## config.mk

```make
export PLATFORM = asap7
export DESIGN_NAME = multicycle_sequencer
export DESIGN_NICKNAME = d
export VERILOG_FILES = /design/src/rtl/feather_pkg.sv /design/src/rtl/cond_eval.sv /design/src/rtl/multicycle_sequencer.sv
export SDC_FILE = /design/constraint.sdc
export NUM_CORES = 1
export LEC_CHECK = 0
export BUFFER_PORTS_ARGS = -buffer_cell BUFx2_ASAP7_75t_R
export CAP_MARGIN = 20
export CORE_ASPECT_RATIO = 0.5
export CORE_MARGIN = 0.5
export CORE_UTILIZATION = 45
export CORNER = BC
export CTS_CLUSTER_DIAMETER = 20
export DETAILED_ROUTE_END_ITERATION = 6
export PLACE_DENSITY = 0.78
export SLEW_MARGIN = 20
export SYNTH_ARGS = -nofsm -noshare
export SYNTH_HDL_FRONTEND = slang
export SYNTH_HIERARCHICAL = 1
export SYNTH_MINIMUM_KEEP_SIZE = 0
export SYNTH_SLANG_ARGS = --single-unit
export TNS_END_PERCENT = 30
```

## constraint.sdc

```tcl
# times in ps, capacitances in fF
create_clock -name clk -period 450 [get_ports clk]
set_input_delay 135 -clock clk [delete_from_list [all_inputs] [get_ports clk]]
set_output_delay 135 -clock clk [all_outputs]
set_load 10 [all_outputs]
```

## src/rtl/feather_pkg.sv

```systemverilog
`default_nettype none
// ---------------------------------------------------------------------------
// feather_pkg: shared Feather core types and IR field positions (rev 1.0)
// ---------------------------------------------------------------------------
package feather_pkg;

  localparam int COND_MSB = 31;
  localparam int TYPE_MSB = 27;
  localparam int SL_BIT   = 20;

  typedef enum logic [1:0] {
    IT_DP     = 2'b00,
    IT_MEM    = 2'b01,
    IT_BRANCH = 2'b10,
    IT_UNDEF  = 2'b11
  } instr_type_e;

  typedef enum logic [3:0] {
    COND_EQ = 4'h0,
    COND_NE = 4'h1,
    COND_CS = 4'h2,
    COND_CC = 4'h3,
    COND_MI = 4'h4,
    COND_PL = 4'h5,
    COND_VS = 4'h6,
    COND_VC = 4'h7,
    COND_HI = 4'h8,
    COND_LS = 4'h9,
    COND_GE = 4'hA,
    COND_LT = 4'hB,
    COND_GT = 4'hC,
    COND_LE = 4'hD,
    COND_AL = 4'hE,
    COND_NV = 4'hF
  } cond_e;

  typedef enum logic [2:0] {
    ST_FETCH     = 3'd0,
    ST_DECODE    = 3'd1,
    ST_EXECUTE   = 3'd2,
    ST_MEM       = 3'd3,
    ST_WRITEBACK = 3'd4
  } seq_state_e;

endpackage
`default_nettype wire

```

## src/rtl/cond_eval.sv

```systemverilog
`default_nettype none
// ---------------------------------------------------------------------------
// cond_eval: combinational ARM-style condition check on {N,Z,C,V} (rev 1.0)
// ---------------------------------------------------------------------------
module cond_eval
  import feather_pkg::*;
(
  input  logic [3:0] cond_i,
  input  logic [3:0] nzcv_i,
  output logic       pass_o
);

  logic n, z, c, v;
  assign {n, z, c, v} = nzcv_i;

  always_comb begin
    pass_o = 1'b0;
    unique case (cond_e'(cond_i))
      COND_EQ: pass_o = z;
      COND_NE: pass_o = ~z;
      COND_CS: pass_o = c;
      COND_CC: pass_o = ~c;
      COND_MI: pass_o = n;
      COND_PL: pass_o = ~n;
      COND_VS: pass_o = v;
      COND_VC: pass_o = ~v;
      COND_HI: pass_o = c & ~z;
      COND_LS: pass_o = ~c | z;
      COND_GE: pass_o = (n == v);
      COND_LT: pass_o = (n != v);
      COND_GT: pass_o = ~z & (n == v);
      COND_LE: pass_o = z | (n != v);
      COND_AL: pass_o = 1'b1;
      COND_NV: pass_o = 1'b0;
      default: pass_o = 1'b0;
    endcase
  end

endmodule
`default_nettype wire

```

## src/rtl/multicycle_sequencer.sv

```systemverilog
`default_nettype none
// ---------------------------------------------------------------------------
// multicycle_sequencer: Feather fetch/decode/execute/mem/writeback FSM (rev 1.0)
// ---------------------------------------------------------------------------
module multicycle_sequencer
  import feather_pkg::*;
#(
  parameter logic [3:0]  NZCV_RESET = 4'b0000,
  parameter int unsigned WAIT_LIMIT = 255
) (
  input  logic        clk,
  input  logic        rst,
  input  logic [31:0] instr_rdata_i,
  input  logic        instr_ready_i,
  output logic        instr_req_o,
  output logic [31:0] instr_o,
  output logic        pc_write_enable_o,
  output logic        pc_src_o,
  input  logic [3:0]  nzcv_i,
  output logic [3:0]  nzcv_o,
  output logic        data_req_o,
  output logic        data_we_o,
  input  logic        data_ready_i,
  output logic        reg_file_write_enable_o,
  output logic        reg_write_src_o,
  output logic        undef_o,
  output logic        bus_error_o
);

  localparam int unsigned     CNT_W   = $clog2(WAIT_LIMIT + 1);
  localparam logic [CNT_W-1:0] CNT_MAX = CNT_W'(WAIT_LIMIT);

  seq_state_e       state_q, state_d;
  logic [31:0]      ir_q, ir_d;
  logic [3:0]       nzcv_q, nzcv_d;
  logic [CNT_W-1:0] wait_q, wait_d;
  logic             cond_pass_q, cond_pass_d;

  logic        cond_pass;
  logic        wait_expired;
  instr_type_e itype;
  logic        sl_bit;

  logic instr_req, pc_we, pc_src, data_req, data_we, reg_we, reg_src, undef, bus_err;

  assign itype        = instr_type_e'(ir_q[TYPE_MSB -: 2]);
  assign sl_bit       = ir_q[SL_BIT];
  assign wait_expired = (wait_q == CNT_MAX);

  cond_eval u_cond_eval (
    .cond_i (ir_q[COND_MSB -: 4]),
    .nzcv_i (nzcv_q),
    .pass_o (cond_pass)
  );

  always_ff @(posedge clk or posedge rst) begin
    if (rst) begin
      state_q     <= ST_FETCH;
      ir_q        <= '0;
      nzcv_q      <= NZCV_RESET;
      wait_q      <= '0;
      cond_pass_q <= 1'b0;
    end else begin
      state_q     <= state_d;
      ir_q        <= ir_d;
      nzcv_q      <= nzcv_d;
      wait_q      <= wait_d;
      cond_pass_q <= cond_pass_d;
    end
  end

  // The wait counter defaults to zero, so every entry into FETCH or MEM starts clean.
  always_comb begin
    state_d     = state_q;
    ir_d        = ir_q;
    nzcv_d      = nzcv_q;
    wait_d      = '0;
    cond_pass_d = cond_pass_q;
    instr_req   = 1'b0;
    pc_we       = 1'b0;
    pc_src      = 1'b0;
    data_req    = 1'b0;
    data_we     = 1'b0;
    reg_we      = 1'b0;
    reg_src     = 1'b0;
    undef       = 1'b0;
    bus_err     = 1'b0;

    unique case (state_q)
      ST_FETCH: begin
        instr_req = 1'b1;
        if (instr_ready_i) begin
          ir_d    = instr_rdata_i;
          pc_we   = 1'b1;
          state_d = ST_DECODE;
        end else if (wait_expired) begin
          bus_err = 1'b1;
        end else begin
          wait_d = wait_q + CNT_W'(1);
        end
      end

      ST_DECODE: begin
        cond_pass_d = cond_pass;
        state_d     = cond_pass ? ST_EXECUTE : ST_FETCH;
      end

      ST_EXECUTE: begin
        state_d = ST_FETCH;
        if (cond_pass_q) begin
          unique case (itype)
            IT_DP: begin
              reg_we = 1'b1;
              if (sl_bit) nzcv_d = nzcv_i;
            end
            IT_BRANCH: begin
              pc_we  = 1'b1;
              pc_src = 1'b1;
            end
            IT_MEM:   state_d = ST_MEM;
            IT_UNDEF: undef   = 1'b1;
            default:  state_d = ST_FETCH;
          endcase
        end
      end

      ST_MEM: begin
        data_req = 1'b1;
        data_we  = ~sl_bit;
        if (data_ready_i) begin
          state_d = sl_bit ? ST_WRITEBACK : ST_FETCH;
        end else if (wait_expired) begin
          bus_err = 1'b1;
          state_d = ST_FETCH;
        end else begin
          wait_d = wait_q + CNT_W'(1);
        end
      end

      ST_WRITEBACK: begin
        reg_we  = 1'b1;
        reg_src = 1'b1;
        state_d = ST_FETCH;
      end

      default: state_d = ST_FETCH;
    endcase
  end

  // Strobes are gated by rst directly so an in-flight request drops without waiting for a clock.
  assign instr_req_o             = instr_req & ~rst;
  assign pc_write_enable_o       = pc_we     & ~rst;
  assign pc_src_o                = pc_src    & ~rst;
  assign data_req_o              = data_req  & ~rst;
  assign data_we_o               = data_we   & ~rst;
  assign reg_file_write_enable_o = reg_we    & ~rst;
  assign reg_write_src_o         = reg_src   & ~rst;
  assign undef_o                 = undef     & ~rst;
  assign bus_error_o             = bus_err   & ~rst;
  assign instr_o                 = ir_q;
  assign nzcv_o                  = nzcv_q;

endmodule
`default_nettype wire

```

==> results of run 1 <==
[power groups by stage]
stage	registers [mW]	clock network (mW)	logic, mW
after detailed placement	0.292	0	0.679
final	0.287	0.0985	0.680
after floorplan	0.287	0	0.587
after CTS	0.287	0.0995	0.681
after global routing	0.290	0.105	0.699
after global placement	0.291	0	0.673
[placed cells by master, fill, tap and decap left out, types with 3 or more instances in the layout]
cell         instances
DFFASRHQNx1         48
AND2x2               6
BUFx4                5
NOR2x1               6
OR4x1                6
AND3x1              16
OR3x1                4
BUFx2               84
INVx1               51
BUFx3                5
OA21x2              39
AO21x1              35
AND4x1               4
TIEHIx1             48
NAND2x1              8
OAI21x1              3
[kinds of logic (layout without fill, tap and decap cells)]
| logic type | count (synthesis) | after routing | synth area share (%) |
|---|---|---|---|
| compound gates | 86 | 86 | 24.3 |
| buf+inv | 66 | 149 | 9.32 |
| simple gates | 60 | 60 | 15.7 |
| flops | 48 | 48 | 49.7 |
| xor+xnor | 2 | 2 | 0.876 |
| other cells | 1 | 48 | 0.120 |
[registers in the layout, summed over array words and instances, names as in the netlist]
name	cells
cond_pass_q	1
nzcv_o	4
wait_q	8
state_q	3
instr_o	32
[per-layer routing]
layer  vias up  global-route usage [%]  part of all wire, %
M4          68                    3.20                  9.3
M3         210                    19.4                   49
M1        1081                       -                    -
M6           0                       0                    0
M2        1552                    19.1                   35
M5           0                    3.70                  5.8
M7           -                       0                    0
[path summary, 6_finish.rpt]
| path | cells past startpoint | to | start | slack [ps] |
|---|---|---|---|---|
| setup / recovery | 5 | data_we_o | rst | 67 |
| hold / removal | 2 | wait_q[4] | wait_q[4] | 49 |
| setup reg to reg | 5 | instr_o[16] | state_q[2] | 223 |
| hold reg to reg | 2 | wait_q[4] | wait_q[4] | 49 |
| max in group asynchronous | 3 | instr_o[12] | rst | 293 |
| min in group asynchronous | 2 | nzcv_o[3] | rst | 103 |
[area by class of cell]
cell class | count | area [µm²] | area share (%)
clock buffers | 6 | 0.744 | 1.60
clock inverters | 2 | 0.160 | 0.346
flip-flops and latches | 48 | 18.2 | 39.3
inverters | 52 | 2.29 | 4.94
repair buffers | 89 | 6.56 | 14.2
well taps | 46 | 1.34 | 2.89
multi-input cells | 148 | 14.9 | 32.3
tie cells | 48 | 2.10 | 4.53
[per-stage QoR]
stage                     std cells  worst slack (ps)  hold WS, ps  power (mW)  util, %
after floorplan                 310              17.1         46.1       0.874        -
after global placement          431              67.8         47.7       0.964     57.7
after detailed placement        431              65.8         48.3       0.971     57.7
after CTS                       439              65.8         48.8        1.07     58.8
after global routing            439              61.8         50.6        1.09     58.8
final                           439              66.5         49.1        1.07     58.8
[critical path, cell delays in order]
cell,delay [ps]
BUFx2,14
INVx2,25
AND3x1,28
AND2x2,16
BUFx2,25
==> run_results.csv, run 1 <==
group,metric,value,unit
status,status,"completed",
synth,synth_commonest_cells,"INVx1 (52), DFFASRHQNx1 (48), OA21x2 (39)",
routing,drc,0,
synth,synth_seq_cells,48,
timing,hold_violations,0,
power,power_per_cell_area,23000,nW/µm²
timing,fin_crit_sh,85.2,%
synth,synth_top_area_share,49.7,%
die,io_pins,85,
routing,ant_nets,0,
job,drv_cap,0,
power,clkPwrFrac,9.2,%
die,die_area,101,µm²
final_layout,n_antenna_cell,0,
clocking,cts_root_buffer,"BUFx4",
die,fp.dieH,7.38,µm
timing,post-route-min-period,383,ps
power,p_switching,522,µW
synth,netlist_area,36.6,µm²
synth,synth-async-reset-ratio,100,%
placed_design,gp_congestion,0.580,
clocking,ctsResizeCount,0,
timing,rsz0062_at_grt,"false",
die,die_w,13.8,µm
global_routing,grt_max_degree,36,
synth,ys.flop_type,"DFFASRHQNx1",
timing,relSlewSlack,76.4,%
synth,ys_seq_area_share,49.7,%
clocking,cts_tree,"done",
timing,worstMarginPinSlew,75.5,ps
routing,viasPerCell,6.63,
synth,syn_inst,263,
power,p_int,543,µW
placed_design,dpl_cell_area,45.4,µm²
die,num_rows,23,
clocking,clk_latency,43,ps
clocking,cts_buffers,5,
global_routing,grt_usage,9.23,%
timing,fin_skew,2.17,ps
timing,fin_tns_setup,0,ps
final_layout,area_growth,26.6,%
global_routing,grt_pass1_wl,1190,µm
power,vdd_drop_max,6.86,mV
routing,drt_iter0_drc,56,
final_layout,finalNetCount,432,
final_layout,drive_above_1_share,40.5,%
critical_path,cp.required,315,ps
min_path,hp-class,"flop to flop",
final_layout,num-fill-cells,428,
critical_path,arrival,248,ps
routing,wl_m4,69,µm
clocking,cts_sinks,48,
critical_path,start_kind,"primary input",
synth,yosysMostFrequentCell,"INVx1",
routing,wirelength,739,µm
clocking,clock_path_buffers,2,
routing,first_pass_iters,4,
routing,vias,2911,
global_routing,grt_pass1_vias,2805,
synth,yosysUniqueCellTypes,34,
critical_path,crit_type,"primary input to primary output",
routing,m3_wirelength,364,µm
critical_path,end_kind,"primary output",
synth,synthTopCellsByArea,"DFFASRHQNx1 (50%), OA21x2 (11%), AO21x1 (8.4%)",
die,start_util,46.4,%
critical_path,cp_max_fo,19,
timing,setup_viol,0,
power,switching_share,49.0,%
placed_design,numPortBuffers,84,
power,p_comb_share,63.8,%
synth,yosysWarnings,33,
clocking,cts-htree-levels,2,
clocking,cts.reportedPaths.clkPinSlew,20,ps
routing,routedLengthm2,261,µm
clocking,postCtsSetupBuffers,0,
die,coreArea,78.8,µm²
synth,syn_avg_cell_area,0.139,µm²
global_routing,grt-ovfl-total,0,
power,leakage,21.4,nW
clocking,holdBufCountCts,0,
placed_design,dp_hpwl,548,µm
final_layout,finalInstanceArea,46.3,µm²
timing,finalMaxSlewViolations,0,
routing,wl_per_cell,1.68,µm
synth,synth_area_leader_cell,"DFFASRHQNx1",
power,power_frac_seq,26.9,%
timing,max_freq,2610,MHz
(Power assumes the default switching activity.)
==> run 2: changes to the inputs <==
- clock period: 450 -> 400 ps (I/O delays scaled with it)
==> run_results.csv, run 2 (synthesized netlist as in run 1, its figures left out) <==
group,metric,value,unit
timing,rsz0062_at_grt,"false",
power,p_int,612,µW
power,power_frac_seq,26.9,%
final_layout,final_cell_mix,"BUFx2 (85), INVx1 (51), DFFASRHQNx1 (48), TIEHIx1 (48), OA21x2 (39)",
critical_path,start_kind,"flop",
placed_design,dp_hpwl,545,µm
power,p_comb_share,64.0,%
die,die_w,13.8,µm
routing,ant_nets,0,
critical_path,rr_worst_depth,5,
final_layout,post-route-util,58.7,%
clocking,holdBufCountCts,0,
critical_path,r2r-start,"state_q[2]",
die,start_util,46.4,%
global_routing,grt_pass1_wl,1180,µm
routing,wirelength,736,µm
timing,fin_skew,2.52,ps
critical_path,end_kind,"primary output",
placed_design,dpl_cell_area,45.4,µm²
final_layout,finalNetCount,431,
timing,finalMaxSlewViolations,0,
critical_path,endpoint,"pc_write_enable_o",
critical_path,cp.required,280,ps
die,die_area,101,µm²
global_routing,grt_pass1_vias,2788,
clocking,postCtsSetupBuffers,0,
timing,fin_tns_setup,0,ps
power,p_switching,582,µW
clocking,cts.reportedPaths.clkPinSlew,18,ps
final_layout,final_common_cell,"BUFx2",
power,finalPower,1.19,mW
critical_path,crit_type,"flop to primary output",
clocking,cts_sinks,48,
final_layout,drive_above_1_share,40.3,%
routing,top_layer,"M5",
routing,m3_wirelength,376,µm
clocking,cts_tree,"done",
power,clkPwrFrac,9.1,%
clocking,cts_root_buffer,"BUFx4",
placed_design,gp_congestion,0.528,
final_layout,n_antenna_cell,0,
timing,max_freq,2780,MHz
min_path,hp-class,"flop to flop",
clocking,cts-htree-levels,2,
power,leakage,21.3,nW
timing,fin_crit_sh,90.1,%
clocking,clk_latency,42,ps
routing,vias,2891,
critical_path,timing.rr.end,"instr_o[9]",
global_routing,grt-ovfl-total,0,
critical_path,arrival,240,ps
power,power_per_cell_area,25800,nW/µm²
power,vdd_drop_max,8.66,mV
critical_path,r2r_slack,176,ps
status,status,"completed",
placed_design,numPortBuffers,84,
timing,worstMarginPinSlew,101,ps
global_routing,grt_usage,9.25,%
power,switching_share,48.7,%
clocking,cts_buffers,5,
die,coreArea,78.8,µm²
routing,drc,0,
timing,setup_viol,0,
routing,wl_m4,61,µm
critical_path,startpoint,"state_q[2]",
final_layout,largest_reg_flops,32,
routing,viasPerCell,6.60,
die,io_pins,85,
global_routing,grt_max_degree,44,
die,num_rows,23,
job,drv_cap,0,
clocking,ctsResizeCount,0,
timing,relSlewSlack,68.5,%
routing,first_pass_iters,4,
timing,post-route-min-period,360,ps
routing,drt_iter0_drc,69,
final_layout,area_growth,26.4,%
final_layout,finalInstanceArea,46.2,µm²
die,fp.dieH,7.38,µm
routing,routedLengthm2,248,µm
clocking,clock_path_buffers,2,
timing,hold_violations,0,
critical_path,cp_max_fo,8,
routing,wl_per_cell,1.68,µm
## run 2: cell count changes in the layout (fill, tap and decap cells not counted), sizes merged
cell / change
INV: -1
## run 2: how the worst min path moves through the flow
stage          depth (start not counted)  slack [ps]       from         to
2_1_floorplan                          2          46  wait_q[4]  wait_q[4]
3_3_place_gp                           2          47  wait_q[4]  wait_q[4]
3_5_place_dp                           2          48  wait_q[4]  wait_q[4]
4_1_cts                                2          49  wait_q[4]  wait_q[4]
5_1_grt                                2          51  wait_q[4]  wait_q[4]
6_report                               2          49  wait_q[4]  wait_q[4]
## run 2: routing by layer
metal,vias up,track usage (%)
M1,1079,-
M2,1546,18.5
M3,192,20.1
M4,74,3.16
M5,0,3.66
M6,0,0
M7,-,0
## run 2: power by group through the flow
| stage | clock network (mW) | registers (mW) | logic, mW |
|---|---|---|---|
| global route | 0.115 | 0.326 | 0.785 |
| detailed placement | 0 | 0.328 | 0.762 |
| CTS | 0.110 | 0.322 | 0.764 |
| floorplan | 0 | 0.322 | 0.661 |
| global placement | 0 | 0.326 | 0.755 |
| finish | 0.109 | 0.322 | 0.764 |
## run 2: cell type report
| cell class | count | area [µm²] |
|---|---|---|
| fillers | 444 | 32.6 |
| well taps | 46 | 1.34 |
| clock buffers | 7 | 0.816 |
| flip-flops and latches | 48 | 18.2 |
| repair buffers | 88 | 6.47 |
| multi-input cells | 148 | 14.9 |
| tie cells | 48 | 2.10 |
| clock inverters | 1 | 0.0729 |
| inverters | 52 | 2.30 |
## run 2: worst max-delay path, stage by stage (launching register included)
cell         delay, ps
DFFASRHQNx1         59
INVx1               13
OR3x1               40
OR4x1               41
OAI22x1             13
BUFx2               29
## run 2: through the flow
stage          cells  setup slack [ps]  hold WS [ps]
2_1_floorplan    310              18.0          46.1
3_3_place_gp     430              54.0          47.4
3_5_place_dp     430              52.2          48.4
4_1_cts          438              40.4          48.8
5_1_grt          438              32.7          50.9
6_report         438              39.7          49.1
==> run 3: changes to the inputs <==
- ABC_AREA: default -> 1
- CORE_ASPECT_RATIO: 0.5 -> 1.75
- PLACE_DENSITY: 0.78 -> 0.77
==> run_results.csv, run 3 <==
group,metric,value,unit
status,status,"completed",
routing,m3_wirelength,392,µm
synth,netlist_area,40.0,µm²
routing,viasPerCell,5.62,
power,power_per_cell_area,23100,nW/µm²
timing,post-route-min-period,357,ps
synth,synthTopCellsByArea,"DFFASRHQNx1 (45%), AND3x1 (8.5%), AO21x1 (8.1%)",
synth,yosysUniqueCellTypes,26,
clocking,cts_buffers,5,
routing,routedLengthm2,272,µm
clocking,cts.reportedPaths.clkPinSlew,19,ps
synth,synth_top_area_share,45.5,%
die,start_util,45.6,%
synth,ys_seq_area_share,45.5,%
synth,ys.flop_type,"DFFASRHQNx1",
timing,holdWs,48.4,ps
placed_design,numPortBuffers,84,
global_routing,grt-ovfl-total,0,
routing,first_pass_iters,4,
routing,wl_m4,53,µm
timing,finalMaxSlewViolations,0,
timing,fin_crit_sh,89.3,%
synth,synth_commonest_cells,"INVx1 (54), DFFASRHQNx1 (48), AND3x1 (39)",
routing,wirelength,761,µm
timing,max_freq,2800,MHz
die,fp.dieH,13.5,µm
timing,fin_tns_setup,0,ps
routing,vias,2929,
min_path,holdPathStages,2,
job,drv_cap,0,
critical_path,arrival,237,ps
synth,synth_area_leader_cell,"DFFASRHQNx1",
clocking,clock_path_buffers,2,
global_routing,grt_usage,8.93,%
timing,fin_skew,2.53,ps
synth,yosysMostFrequentCell,"INVx1",
routing,ant_nets,0,
final_layout,final-seq-area,18.2,µm²
power,vdd_drop_max,4.42,mV
timing,worstMarginPinSlew,87.4,ps
final_layout,num-fill-cells,504,
timing,setup_viol,0,
clocking,postCtsSetupBuffers,0,
min_path,hp-class,"flop to flop",
clocking,cts-htree-levels,2,
global_routing,grt_pass1_wl,1260,µm
placed_design,dp_hpwl,595,µm
clocking,cts_root_buffer,"BUFx4",
clocking,cts_tree,"done",
power,leakage,23.2,nW
final_layout,final_common_cell,"BUFx2",
die,die_w,8.13,µm
placed_design,gp_congestion,0.547,
synth,syn_avg_cell_area,0.134,µm²
critical_path,cp.required,280,ps
synth,synth_seq_cells,48,
final_layout,drive_above_1_share,29.6,%
routing,drt_iter0_drc,20,
power,finalPower,1.18,mW
die,io_pins,85,
die,coreArea,87.9,µm²
final_layout,fin_cells,521,
final_layout,n_antenna_cell,0,
final_layout,multi_input_area,17.7,µm²
routing,wl_per_cell,1.46,µm
final_layout,post-route-util,58.0,%
critical_path,rr_worst_depth,12,
final_layout,area_growth,27.3,%
synth,synth-async-reset-ratio,100,%
die,die_area,110,µm²
critical_path,crit_type,"primary input to primary output",
placed_design,place_inst,514,
synth,yosysWarnings,33,
routing,drc,0,
final_layout,largest_reg_flops,32,
die,num_rows,46,
clocking,holdBufCountCts,0,
timing,hold_violations,0,
final_layout,final_cell_mix,"BUFx2 (85), INVx1 (54), DFFASRHQNx1 (48), TIEHIx1 (48), AND3x1 (39)",
final_layout,finalNetCount,469,
clocking,clk_latency,43,ps
timing,rsz0062_at_grt,"false",
synth,syn_inst,299,
clocking,cts_sinks,48,
critical_path,end_kind,"primary output",
clocking,ctsResizeCount,0,
global_routing,grt_max_degree,33,
critical_path,cp_max_fo,18,
global_routing,grt_pass1_vias,2954,
critical_path,start_kind,"primary input",
timing,relSlewSlack,72.7,%
## run 3: cell types whose count changed after synthesis, moves of 6 or more
cell	previous run	this run
BUFx2	12	4
BUFx3	0	6
AOI21x1	0	12
OR4x1	6	0
OA21x2	39	1
AND3x1	16	39
INVx2	0	6
NOR2x1	6	32
## run 3: worst max-delay path: stages
cell    delay, ps
BUFx2          14
INVx3          19
AND3x1         23
AND2x2         17
AO21x1         12
BUFx2          26
## run 3: kinds of logic after synthesis
family	synth area share (%)
other cells	0.109
buf+inv	10.3
simple gates	27.1
flops	45.5
compound gates	14.2
xor+xnor	2.81
## run 3: final timing paths
check,startpoint,endpoint,slack (ps)
worst max-delay path,rst,pc_write_enable_o,43
worst min-delay path,instr_o[11],instr_o[11],48
worst max register to register,instr_o[29],state_q[1],174
worst min register to register,instr_o[11],instr_o[11],48
max in group asynchronous,rst,wait_q[3],242
min in group asynchronous,rst,state_q[0],86
## run 3: area by class of cell
type                       count  share of cell area (%)
multi-input combinational    176                    34.7
sequential                    48                    35.7
inverter                      61                    5.64
tap                           92                    5.26
timing repair buffer          89                    13.0
tie                           48                    4.12
clock buffer                   7                    1.60
## run 3: metal layers
metal | GRT usage, % | vias up | share of wire [%]
M7 | 0 | - | 0
M6 | 0 | 0 | 0
M5 | 4.11 | 0 | 5.7
M4 | 2.07 | 46 | 7.0
M3 | 18.8 | 164 | 52
M2 | 18.6 | 1574 | 36
M1 | - | 1145 | -
## run 3: power by group
part           switching (mW)  internal (mW)  leakage [nW]
combinational           0.537          0.231          17.1
clock                  0.0549         0.0502         0.652
sequential             0.0345          0.272          5.38
total                   0.626          0.553          23.2
## run 3: stage by stage
stage	instance area [µm²]	setup slack [ps]
2_1_floorplan	42.1	13.7
3_3_place_gp	50.1	46.6
3_5_place_dp	50.1	44.5
4_1_cts	51.0	43.8
5_1_grt	51.0	37.6
6_report	51.0	42.6
